**src/rtl/mp_alu_pkg.sv**
```systemverilog
// Shared definitions for the byte-serial multi-precision ALU sequencer.
// Op-code encoding matches the 8-bit combinational ALU it drives.
package mp_alu_pkg;

    localparam logic [2:0] OP_ADD    = 3'b000;
    localparam logic [2:0] OP_SUB    = 3'b001;
    localparam logic [2:0] OP_SUBA   = 3'b010;
    localparam logic [2:0] OP_OR     = 3'b011;
    localparam logic [2:0] OP_AND    = 3'b100;
    localparam logic [2:0] OP_NAND_A = 3'b101;
    localparam logic [2:0] OP_XOR    = 3'b110;
    localparam logic [2:0] OP_XNOR   = 3'b111;

    typedef enum logic [1:0] {
        IDLE = 2'd0,
        RUN  = 2'd1,
        DONE = 2'd2
    } state_t;

    // Only the add/subtract family propagates a carry between bytes.
    function automatic logic is_arith(input logic [2:0] oper);
        return (oper == OP_ADD) || (oper == OP_SUB) || (oper == OP_SUBA);
    endfunction

endpackage

```
**src/rtl/mp_alu_carry_sel.sv**
```systemverilog
// Purpose: selects the ALU carry-in for the current byte of a multi-byte op.
// Latency: combinational. Backpressure: none, pure decode.
module mp_alu_carry_sel
    import mp_alu_pkg::*;
(
    input  logic [2:0] oper,
    input  logic       first_byte,
    input  logic       req_cin,
    input  logic       carry,
    output logic       alu_cin
);

    always_comb begin
        alu_cin = 1'b0;
        case (oper)
            OP_ADD, OP_SUB: alu_cin = first_byte ? req_cin : carry;
            // The ALU inverts c_in for reverse subtract, so the chained carry is pre-inverted.
            OP_SUBA:        alu_cin = first_byte ? req_cin : ~carry;
            default:        alu_cin = 1'b0;
        endcase
    end

endmodule

```
**src/rtl/mp_alu_seq.sv**
```systemverilog
// Purpose: runs one NBYTES-wide op through the shared 8-bit ALU, LSB byte first; MP_ALU_ZFLAG_EN adds res_zero.
// Latency: request accepted at edge T, res_valid rises at edge T+NBYTES; one op per NBYTES+2 cycles.
// Backpressure: req_ready only in IDLE; result held stable in DONE until res_ready.
module mp_alu_seq
    import mp_alu_pkg::*;
#(
    parameter  int NBYTES = 4,
    localparam int W      = 8 * NBYTES
) (
    input  logic         clk,
    input  logic         rst,
    input  logic         req_valid,
    output logic         req_ready,
    input  logic [2:0]   req_oper,
    input  logic [W-1:0] req_a,
    input  logic [W-1:0] req_b,
    input  logic         req_cin,
    output logic         res_valid,
    input  logic         res_ready,
    output logic [W-1:0] res_sum,
    output logic         res_cout,
    output logic [2:0]   alu_oper,
    output logic [7:0]   alu_a,
    output logic [7:0]   alu_b,
    output logic         alu_cin,
    input  logic [7:0]   alu_sum,
    input  logic         alu_cout
`ifdef MP_ALU_ZFLAG_EN
    ,
    output logic         res_zero
`endif
);

    localparam int             IW       = (NBYTES > 1) ? $clog2(NBYTES) : 1;
    localparam logic [IW-1:0]  LAST_IDX = IW'(NBYTES - 1);

    state_t         state;
    state_t         state_nxt;
    logic [2:0]     oper_q;
    logic [W-1:0]   a_q;
    logic [W-1:0]   b_q;
    logic           cin_q;
    logic [IW-1:0]  idx;
    logic           carry_q;
    logic           running;
    logic           last_byte;
    logic           accept;
    logic           cin_sel;

    assign running   = (state == RUN);
    assign last_byte = (idx == LAST_IDX);
    assign req_ready = (state == IDLE);
    assign res_valid = (state == DONE);
    assign accept    = req_ready && req_valid;

    always_ff @(posedge clk or posedge rst) begin
        if (rst) begin
            state <= IDLE;
        end else begin
            state <= state_nxt;
        end
    end

    always_comb begin
        state_nxt = state;
        case (state)
            IDLE:    if (req_valid) state_nxt = RUN;
            RUN:     if (last_byte) state_nxt = DONE;
            DONE:    if (res_ready) state_nxt = IDLE;
            default: state_nxt = IDLE;
        endcase
    end

    mp_alu_carry_sel u_carry_sel (
        .oper       (oper_q),
        .first_byte (idx == '0),
        .req_cin    (cin_q),
        .carry      (carry_q),
        .alu_cin    (cin_sel)
    );

    // ALU bus is parked at zero whenever no byte is being processed.
    always_comb begin
        alu_oper = 3'b000;
        alu_a    = 8'h00;
        alu_b    = 8'h00;
        alu_cin  = 1'b0;
        if (running) begin
            alu_oper = oper_q;
            alu_a    = a_q[{idx, 3'b000} +: 8];
            alu_b    = b_q[{idx, 3'b000} +: 8];
            alu_cin  = cin_sel;
        end
    end

    always_ff @(posedge clk or posedge rst) begin
        if (rst) begin
            oper_q   <= 3'b000;
            a_q      <= '0;
            b_q      <= '0;
            cin_q    <= 1'b0;
            idx      <= '0;
            carry_q  <= 1'b0;
            res_sum  <= '0;
            res_cout <= 1'b0;
        end else if (accept) begin
            oper_q  <= req_oper;
            a_q     <= req_a;
            b_q     <= req_b;
            cin_q   <= req_cin;
            idx     <= '0;
            carry_q <= 1'b0;
        end else if (running) begin
            res_sum[{idx, 3'b000} +: 8] <= alu_sum;
            carry_q                     <= alu_cout;
            if (last_byte) begin
                idx      <= '0;
                res_cout <= is_arith(oper_q) & alu_cout;
            end else begin
                idx <= idx + IW'(1);
            end
        end
    end

`ifdef MP_ALU_ZFLAG_EN
    // Lower bytes are already final when the top byte arrives.
    always_ff @(posedge clk or posedge rst) begin
        if (rst) begin
            res_zero <= 1'b0;
        end else if (running && last_byte) begin
            res_zero <= (alu_sum == 8'h00) && (res_sum[W-9:0] == '0);
        end
    end
`endif

endmodule

```
**config.mk**
```make
export PLATFORM = ihp-sg13g2
export DESIGN_NAME = mp_alu_seq
export DESIGN_NICKNAME = d
export VERILOG_FILES = /design/src/rtl/mp_alu_pkg.sv /design/src/rtl/mp_alu_carry_sel.sv /design/src/rtl/mp_alu_seq.sv
export SDC_FILE = /design/constraint.sdc
export NUM_CORES = 1
export LEC_CHECK = 0
export ABC_AREA = 1
export BUFFER_PORTS_ARGS = -buffer_cell sg13g2_buf_4
export CORE_MARGIN = 20
export CORE_UTILIZATION = 26
export DETAILED_ROUTE_END_ITERATION = 10
export SLEW_MARGIN = 25
export SYNTH_ARGS = -nofsm -noshare
export SYNTH_HDL_FRONTEND = slang
export SYNTH_SLANG_ARGS = --single-unit
```
**constraint.sdc**
```tcl
create_clock -name clk -period 4.57 [get_ports clk]
set_clock_uncertainty 0.15 [all_clocks]
set_input_delay 0.914 -clock clk [delete_from_list [all_inputs] [get_ports clk]]
set_output_delay 0.914 -clock clk [all_outputs]
set_load 0.01 [all_outputs]
```
==> impl_metrics.tcl, run 1 <==
set metrics [dict create \
    outcome "complete, but fails checks" \
    violations "max-fanout violations" \
    ant_nets 0 \
    area_growth_pct 31.07 \
    root_buffer "buf_8" \
    route.metal4.wl_microns 73 \
    power.density_mw_per_mm2 334.3 \
    ioPinCount 136 \
    htreeDepth 4 \
    numPortBuffers 135 \
    viasPerCell 5.321 \
    coreArea_sq_mm 0.03379 \
    wl_per_cell_microns 26.32 \
    yosysWarningCount 1 \
    worstMarginPinSlew_ns 0.2904 \
    clkPwrFrac_pct 20.1 \
    grt_pass1_wl_mm 31.13 \
    die_w_microns 226.9 \
    clkSinkCount 106 \
    layout.nets 860 \
    cp.required_ns 3.51 \
    first_iter_violations 113 \
    syn_inst 593 \
    p_leak_nw 1442 \
    pwr-share-seq_pct 50.5 \
    place.gp.congestion 0.5275 \
    p_sw_mw 1.057 \
    rsz0062_at_grt "no" \
    cts_buffer_depth 2 \
    setup_viol 0 \
    drv_fanout 1 \
    drv_cap 0 \
    synth.avg_cell_area_sq_um 15.31 \
    path_clk_slew_ns 0.03 \
    hold_path.class "reg -> reg" \
    final_common_cell "nand2_1" \
    nWellTaps 0 \
    hold_viol_final 0 \
    max_freq_mhz 393.5 \
    grt_max_degree 17 \
    num_antenna_cells 0 \
    crit_arrival_ns 1.48 \
    rows 48 \
    cp-start-kind "flip-flop" \
    antenna_found_initial 0 \
    ys_ff_latch 106 \
    setup_tns_ns 0 \
    dpl_cell_area_sq_mm 0.01112 \
    cts_setup_buffers 0 \
    dr_wl_metal3_mm 9.230 \
    finalMaxSlewViolations 0 \
    first_global_vias 4484 \
    grt-ovfl-total 0 \
    cts_made_buffers 17 \
    start_util_pct 26.87 \
    crit_fanout 8 \
    synth_area_sq_mm 0.009079 \
    fin_area_sq_mm 0.01190 \
    cts.repair.resized 0 \
    ctsHoldBuffers 0 \
    wirelength_metal2_mm 11.30 \
    layout_common_cells "148 x nand2_1, 135 x buf_4, 106 x dfrbpq_1" \
    peakVddDrop_mv 3.383 \
    drive_gt1_share_pct 20.43 \
    layout_min_cycle_time_ns 2.542 \
    drc 0 \
    vias 4166 \
    critical_path_class "reg -> out" \
    finalPower_mw 3.978 \
    clk_latency_ns 0.30 \
    power.share.combinational_pct 29.4 \
    dr.pass1.iters 4 \
    ys_types 18 \
    switching_share_pct 26.56 \
    grt_usage_pct 5.446 \
    fillers 2210 \
    crit_path_end_kind "primary output" \
    dp_hpwl_mm 16.95 \
    dieArea_sq_mm 0.05147 \
    cts_tree "built" \
    relSlewSlack_pct 88.42 \
    final.period_utilization_pct 55.61 \
    yosysSeqAreaShare_pct 57.19 \
    drt_wl_total_mm 20.61 \
    intPower_mw 2.920 \
    synth_nets 674 \
    die_h_microns 226.9 \
]
worst paths after layout:
check                      cells past startpoint               start  slack [ns]                 endpoint
setup / recovery                               8  idx[1]$_DFFE_PP0P_        2.03                 alu_b[0]
hold / removal                                 2  a_q[5]$_DFFE_PP0P_        0.14       a_q[5]$_DFFE_PP0P_
setup reg to reg                               8  idx[1]$_DFFE_PP0P_        2.86  res_sum[31]$_DFFE_PP0P_
hold reg to reg                                2  a_q[5]$_DFFE_PP0P_        0.14       a_q[5]$_DFFE_PP0P_
max in group asynchronous                      5                 rst        2.65       a_q[1]$_DFFE_PP0P_
min in group asynchronous                      2                 rst        0.87       b_q[1]$_DFFE_PP0P_
worst max-delay path: stages (launching register included):
cell and delay, ns:
dfrbpq_1 0.20, buf_1 0.16, buf_1 0.21, buf_1 0.20
nand3_1 0.12, nand2_1 0.06, nor2_1 0.04, nor2b_1 0.07
buf_4 0.11
power groups by stage:
stage | registers, mW | logic, mW | clock network, mW
after global routing | 2.05 | 1.32 | 0.850
final | 2.01 | 1.17 | 0.801
after CTS | 2.01 | 1.19 | 0.817
after global placement | 2.02 | 1.17 | 0
after floorplan | 2.00 | 0.666 | 0
after detailed placement | 2.02 | 1.19 | 0
per-layer routing:
layer / part of all wire, % / up-vias / global-route usage, %
Metal5: 0 / - / 0
Metal4: 0.35 / 0 / 0
Metal3: 45 / 17 / 8.855
Metal2: 55 / 1836 / 13.42
Metal1: - / 2313 / -
cells by family (layout without fill, tap and decap cells):
| group | Yosys count | in the layout | synth area share [%] |
|---|---|---|---|
| and+or+nand+nor | 262 | 262 | 22.52 |
| buffers and inverters | 119 | 309 | 9.632 |
| DFF | 106 | 106 | 57.19 |
| AOI/OAI and AO/OA | 105 | 105 | 10.49 |
| xor gates and xnor gates | 1 | 1 | 0.1599 |
final cells by class:
cell class | instances | area, sq um | area share (%)
Clock buffer | 17 | 749.3 | 6.297
Clock inverter | 6 | 32.66 | 0.2744
Timing Repair Buffer | 201 | 2439 | 20.49
Multi-Input combinational cell | 368 | 3012 | 25.31
Inverter | 85 | 475.4 | 3.995
Sequential cell | 106 | 5193 | 43.63
per-stage QoR:
stage / hold WS, ns / util (%) / instances / setup WS [ns]
4_1_cts: 0.1407 / 35.22 / 783 / 2.000
2_1_floorplan: 0.1180 / - / 593 / 1.476
3_3_place_gp: 0.1281 / 32.90 / 760 / 2.338
6_report: 0.1380 / 35.22 / 783 / 2.029
3_5_place_dp: 0.1320 / 32.90 / 760 / 2.290
5_1_grt: 0.1515 / 35.22 / 783 / 1.848
state kept, by name, indices dropped and copies added (netlist names):
register,count
a_q,32
b_q,32
carry_q,1
cin_q,1
idx,2
oper_q,3
res_cout,1
res_sum,32
state,2
synth_stat cells:
cell type  number  area share, %
buf_1           6           0.48
nand2_2         5           0.60
inv_1          82            4.9
buf_8           4            1.0
a21oi_1        13            1.3
inv_4           2           0.24
buf_2          16            1.6
buf_4           8            1.3
xor2_1          1           0.16
nor2b_1        16            1.6
nand2b_1        1           0.10
nor2_1         40            3.2
nand3_1        51            5.1
nand2_1       148             12
inv_2           1          0.080
dfrbpq_1      106             57
nor3_1          1           0.10
o21ai_1        92            9.2
Note: power is estimated with default switching activity, not from simulation.
==> run 2: changes to the inputs <==
--- a/config.mk
+++ b/config.mk
@@ -5,7 +5,7 @@
 export SDC_FILE = /design/constraint.sdc
 export NUM_CORES = 1
 export LEC_CHECK = 0
-export ABC_AREA = 1
+export ABC_AREA = 0
 export BUFFER_PORTS_ARGS = -buffer_cell sg13g2_buf_4
 export CORE_MARGIN = 20
 export CORE_UTILIZATION = 26
==> constraint.sdc (replaced) <==
create_clock -name clk -period 2.2 [get_ports clk]
set_clock_uncertainty 0.15 [all_clocks]
set_input_delay 0.44 -clock clk [delete_from_list [all_inputs] [get_ports clk]]
set_output_delay 0.44 -clock clk [all_outputs]
set_load 0.01 [all_outputs]
==> run 2 against run 1 <==
Against the previous run:
- the run still ends with max-fanout violations unresolved
- largest cell class unchanged
- critical path depth is 3 lower
- die area shrank 6.2%
- final cell count decreased by 39%
- register-to-register slack got worse by 2.2 ns
- non-clock buffer count fell by 24
- count of clock-buffer cells in the layout stayed put
- flip-flop and latch count stayed put
- critical endpoint is now alu_b[7]
- via count shrank 31%
- highest routed layer unchanged
- sequential power rose by 110%
- cell area decreased by 6.1%
- worst setup slack worse by 1.7 ns
==> impl_metrics.tcl, run 2 <==
set metrics [dict create \
    cts_buffer_depth 2 \
    grt_usage_pct 5.061 \
    grt_max_degree 17 \
    drive_gt1_share_pct 33.54 \
    viasPerCell 6.000 \
    numPortBuffers 135 \
    antenna_found_initial 0 \
    outcome "complete, but fails checks" \
    synth.avg_cell_area_sq_um 28.38 \
    synth_most_common_cell "dfrbpq_1" \
    ioPinCount 136 \
    fin_cells 477 \
    dpl_worst_slack_ns 0.5611 \
    cts_tree "built" \
    route.metal4.wl_microns 69 \
    hold_path.class "reg -> reg" \
    wirelength_metal2_mm 9.539 \
    cpMostUsedCell "buf_1" \
    drc 0 \
    synth_comb_area_leader "multiplexers" \
    power.density_mw_per_mm2 779.0 \
    synth_nets 377 \
    p_leak_nw 1352 \
    ant_nets 0 \
    synth_area_sq_mm 0.008401 \
    drv_cap 0 \
    ctsHoldBuffers 0 \
    first_iter_violations 111 \
    dr.pass1.iters 4 \
    crit_path_end_kind "primary output" \
    synthSimpleGateAreaFrac_pct 4.644 \
    yosys-mux-area-fraction_pct 29.07 \
    crit_arrival_ns 1.32 \
    syn_inst 296 \
    yosysWarningCount 1 \
    vias 2862 \
    layout_min_cycle_time_ns 1.905 \
    drt_wl_total_mm 17.98 \
    rows 46 \
    path_clk_slew_ns 0.03 \
    die_w_microns 219.8 \
    final_common_cell "buf_4" \
    yosysTopAreaCell "dfrbpq_1" \
    clk_latency_ns 0.29 \
    layout.nets 554 \
    finalMaxSlewViolations 0 \
    synth.top_cells.by_area "dfrbpq_1 62%, mux2_1 22%, mux4_1 7.3%" \
    max_freq_mhz 524.9 \
    violations "max-fanout violations" \
    synth_top_area_share_pct 61.81 \
    cp_slowest_cell "buf_1" \
    synth_compound_area_share_pct 0.9503 \
    peakVddDrop_mv 4.789 \
    slowest_delay_ns 0.24 \
    cp_top_family "buffers and inverters" \
    area_growth_pct 33.07 \
    drv_fanout 1 \
    grt_pass1_wl_mm 26.07 \
    rsz0062_at_grt "no" \
    setup_viol 0 \
    first_global_vias 3346 \
    start_util_pct 26.91 \
    ys_types 24 \
    wl_per_cell_microns 37.70 \
    cp.buffers_inverters 3 \
    largestRegisters "a_q (32), b_q (32), res_sum (32)" \
    dieArea_sq_mm 0.04829 \
    crit_fanout 8 \
    cp.required_ns 1.61 \
    root_buffer "buf_8" \
    crit_chain "buf_1 -> buf_1 -> mux4_1 -> and2_1 -> buf_4" \
    synth_flop_cell "dfrbpq_1" \
    dr_wl_metal3_mm 8.373 \
    grt-ovfl-total 0 \
    relSlewSlack_pct 81.48 \
    yosysSeqAreaShare_pct 61.81 \
    dp_hpwl_mm 14.75 \
    die_h_microns 219.8 \
    cts_made_buffers 17 \
    cts_setup_buffers 0 \
    place.gp.congestion 0.5726 \
    cp-start-kind "flip-flop" \
    cts.repair.resized 0 \
    critical_path_class "reg -> out" \
    setup_tns_ns 0 \
    layout_common_cells "135 x buf_4, 106 x dfrbpq_1, 101 x mux2_1" \
    ys_ff_latch 106 \
    htreeDepth 4 \
    synth-xor-area-share_pct 0 \
    worstMarginPinSlew_ns 0.4644 \
    coreArea_sq_mm 0.03121 \
    fin_ws_ns 0.2949 \
    hold_viol_final 0 \
    nWellTaps 0 \
    placed_cells 454 \
    clkSinkCount 106 \
    num_antenna_cells 0 \
    yosys-top-cells-count "106 x dfrbpq_1, 101 x mux2_1, 19 x and2_1" \
    postLayoutCoreUtil_pct 35.81 \
    final.period_utilization_pct 86.59 \
]
-- run 2: changes by cell type after synthesis, moves of 5 or more --
cell     delta
a21oi_1     -9
and2_1     +19
buf_1       -5
buf_2      -10
inv_1      -79
mux2_1    +101
mux4_1     +16
nand2_1   -143
nand3_1    -51
nor2_1     -37
nor2b_1    -14
o21ai_1    -90
-- run 2: path summary, 6_finish.rpt --
| check | from | endpoint | slack [ns] | cells after the start |
|---|---|---|---|---|
| worst max register to register | state[0]$_DFFE_PP0P_ | res_sum[22]$_DFFE_PP0P_ | 0.64 | 4 |
| worst min-delay path | a_q[13]$_DFFE_PP0P_ | a_q[13]$_DFFE_PP0P_ | 0.17 | 1 |
| min in group asynchronous | rst | b_q[24]$_DFFE_PP0P_ | 0.26 | 2 |
| worst max-delay path | idx[1]$_DFFE_PP0P_ | alu_b[7] | 0.29 | 5 |
| max in group asynchronous | rst | a_q[21]$_DFFE_PP0P_ | 1.11 | 4 |
| worst min register to register | a_q[13]$_DFFE_PP0P_ | a_q[13]$_DFFE_PP0P_ | 0.17 | 1 |
-- run 2: per-stage QoR --
stage | instance area, sq um | total power [mW] | hold slack (ns)
2_1_floorplan | 8402 | 5.989 | 0.1487
3_3_place_gp | 10400 | 7.112 | 0.1598
3_5_place_dp | 10400 | 7.160 | 0.1594
4_1_cts | 11180 | 8.828 | 0.1622
5_1_grt | 11180 | 9.110 | 0.1412
6_report | 11180 | 8.708 | 0.1675
-- run 2: kinds of logic after synthesis --
| group | Yosys count |
|---|---|
| muxes | 117 |
| AOI/OAI and AO/OA | 8 |
| DFF | 106 |
| and+or+nand+nor | 42 |
| buffers and inverters | 23 |
-- run 2: layer usage --
layer	vias up	share of wire (%)	track usage, %
Metal4	0	0.38	0
Metal5	-	0	0
Metal2	1331	53	12.04
Metal3	14	47	8.565
Metal1	1517	-	-
-- run 2: area by class of cell --
type                       instances  area, sq um
fill                            1902        20040
sequential                       106         5193
multi-input combinational        167         2912
timing repair buffer             177         2266
clock buffer                      17        749.3
clock inverter                     6        32.66
inverter                           4        25.40
-- run 2: power by group --
| group | switching, mW | internal, mW |
|---|---|---|
| logic | 0.997 | 1.76 |
| registers | 0.367 | 3.94 |
| clock network | 0.541 | 1.10 |
==> run 3: changes to the inputs <==
--- a/config.mk
+++ b/config.mk
@@ -6,10 +6,10 @@
 export NUM_CORES = 1
 export LEC_CHECK = 0
 export ABC_AREA = 0
-export BUFFER_PORTS_ARGS = -buffer_cell sg13g2_buf_4
 export CORE_MARGIN = 20
 export CORE_UTILIZATION = 26
 export DETAILED_ROUTE_END_ITERATION = 10
+export DONT_BUFFER_PORTS = 1
 export SLEW_MARGIN = 25
 export SYNTH_ARGS = -nofsm -noshare
 export SYNTH_HDL_FRONTEND = slang
==> run 3 against run 2 <==
Against the previous run:
- the flow still finishes with violations (max-fanout violations)
- utilization fell by 6.2 points
- count of clock-buffer cells in the layout did not move
- routed wire length fell by 4.5%
- non-clock buffer count fell by 134
- fmax rose by 0.36%
- total power fell by 7.4%
- hold slack got worse by 0.048 ns
- critical path type unchanged
- critical endpoint is now alu_a[1]
- largest cell class unchanged
==> impl_metrics.tcl, run 3 (synthesis results as in run 2) <==
set metrics [dict create \
    placed_cells 320 \
    fin_cells 343 \
    start_util_pct 26.91 \
    wl_per_cell_microns 50.08 \
    num_antenna_cells 0 \
    hold_path.class "in -> reg" \
    cp-start-kind "flip-flop" \
    highest_layer "Metal4" \
    cts.repair.resized 0 \
    drv_fanout 1 \
    antenna_found_initial 0 \
    place.gp.congestion 0.5842 \
    grt_max_degree 17 \
    path_clk_slew_ns 0.03 \
    p_sw_mw 1.831 \
    hold_viol_final 0 \
    ctsHoldBuffers 0 \
    first_iter_violations 142 \
    grt_usage_pct 4.850 \
    worstMarginPinSlew_ns 0.3191 \
    setup_tns_ns 0 \
    rsz0062_at_grt "no" \
    dr.pass1.iters 4 \
    setup_viol 0 \
    pwr-share-seq_pct 54.9 \
    dieArea_sq_mm 0.04829 \
    vias 2442 \
    violations "max-fanout violations" \
    numPortBuffers 0 \
    layout_common_cells "106 x dfrbpq_1, 101 x mux2_1, 37 x buf_1" \
    layout_min_cycle_time_ns 1.898 \
    first_global_vias 2725 \
    crit_fanout 8 \
    drt_wl_total_mm 17.18 \
    max_freq_mhz 526.8 \
    p_leak_nw 1444 \
    clkPwrFrac_pct 20.7 \
    cp.required_ns 1.61 \
    power.density_mw_per_mm2 872.7 \
    cts_made_buffers 17 \
    drv_cap 0 \
    cts_buffer_depth 2 \
    intPower_mw 6.227 \
    nWellTaps 0 \
    drive_gt1_share_pct 8.746 \
    postLayoutCoreUtil_pct 29.59 \
    power.share.combinational_pct 24.4 \
    layout.nets 420 \
    clkSinkCount 106 \
    ioPinCount 136 \
    critical_path_class "reg -> out" \
    relSlewSlack_pct 87.28 \
    rows 46 \
    final.period_utilization_pct 86.29 \
    crit_arrival_ns 1.31 \
    grt-ovfl-total 0 \
    dp_hpwl_mm 14.00 \
    dr_wl_metal3_mm 8.077 \
    clk_latency_ns 0.30 \
    viasPerCell 7.120 \
    wirelength_metal2_mm 9.024 \
    ant_nets 0 \
    root_buffer "buf_8" \
    peakVddDrop_mv 19.51 \
    final_common_cell "dfrbpq_1" \
    cts_tree "built" \
    die_w_microns 219.8 \
    coreArea_sq_mm 0.03121 \
    route.metal4.wl_microns 74 \
    finalMaxSlewViolations 0 \
    crit_path_end_kind "primary output" \
    htreeDepth 4 \
    cts_setup_buffers 0 \
    die_h_microns 219.8 \
    area_growth_pct 9.935 \
    drc 0 \
    grt_pass1_wl_mm 24.60 \
    outcome "complete, but fails checks" \
    switching_share_pct 22.72 \
    largestRegisters "a_q (32), b_q (32), res_sum (32)" \
]
-- run 3: area by class of cell --
class	count	area [sq um]
inverter	4	25.40
sequential	106	5193
fill	1972	21980
multi-input combinational	167	2912
clock inverter	6	32.66
clock buffer	17	749.3
timing repair buffer	43	323.0
-- run 3: layer usage --
metal	up-vias	global-route usage [%]
Metal4	0	0
Metal2	1167	11.67
Metal1	1259	-
Metal5	-	0
Metal3	16	8.110
-- run 3: power groups by stage --
stage                     Combinational [mW]  Clock (mW)  Sequential (mW)
after floorplan                         1.73           0             4.26
after global placement                  1.97           0             4.43
after detailed placement                2.00           0             4.46
after CTS                               2.01        1.70             4.44
after global routing                    2.15        1.77             4.52
final                                   1.97        1.67             4.42
-- run 3: path summary, 6_finish.rpt --
check | start | endpoint | slack [ns] | cells after the start
worst max-delay path | idx[0]$_DFFE_PP0P_ | alu_a[1] | 0.30 | 3
worst min-delay path | req_b[8] | b_q[8]$_DFFE_PP0P_ | 0.12 | 1
worst max register to register | state[0]$_DFFE_PP0P_ | res_sum[19]$_DFFE_PP0P_ | 0.65 | 4
worst min register to register | a_q[13]$_DFFE_PP0P_ | a_q[13]$_DFFE_PP0P_ | 0.17 | 1
max in group asynchronous | rst | res_sum[9]$_DFFE_PP0P_ | 1.09 | 4
min in group asynchronous | rst | b_q[17]$_DFFE_PP0P_ | 0.31 | 2
-- run 3: critical path, stage by stage, from the launching register on --
cell,delay [ns]
dfrbpq_1,0.27
buf_1,0.31
mux4_1,0.31
and2_1,0.11
-- run 3: metrics by stage --
step	hold WS, ns	power [mW]	area, sq um	setup slack (ns)
6_report	0.1195	8.060	9235	0.3017
5_1_grt	0.08688	8.441	9235	0.1727
4_1_cts	0.09502	8.160	9235	0.2613
3_5_place_dp	0.1594	6.469	8453	0.5781
3_3_place_gp	0.1583	6.404	8453	0.6038
2_1_floorplan	0.1487	5.989	8402	0.4744
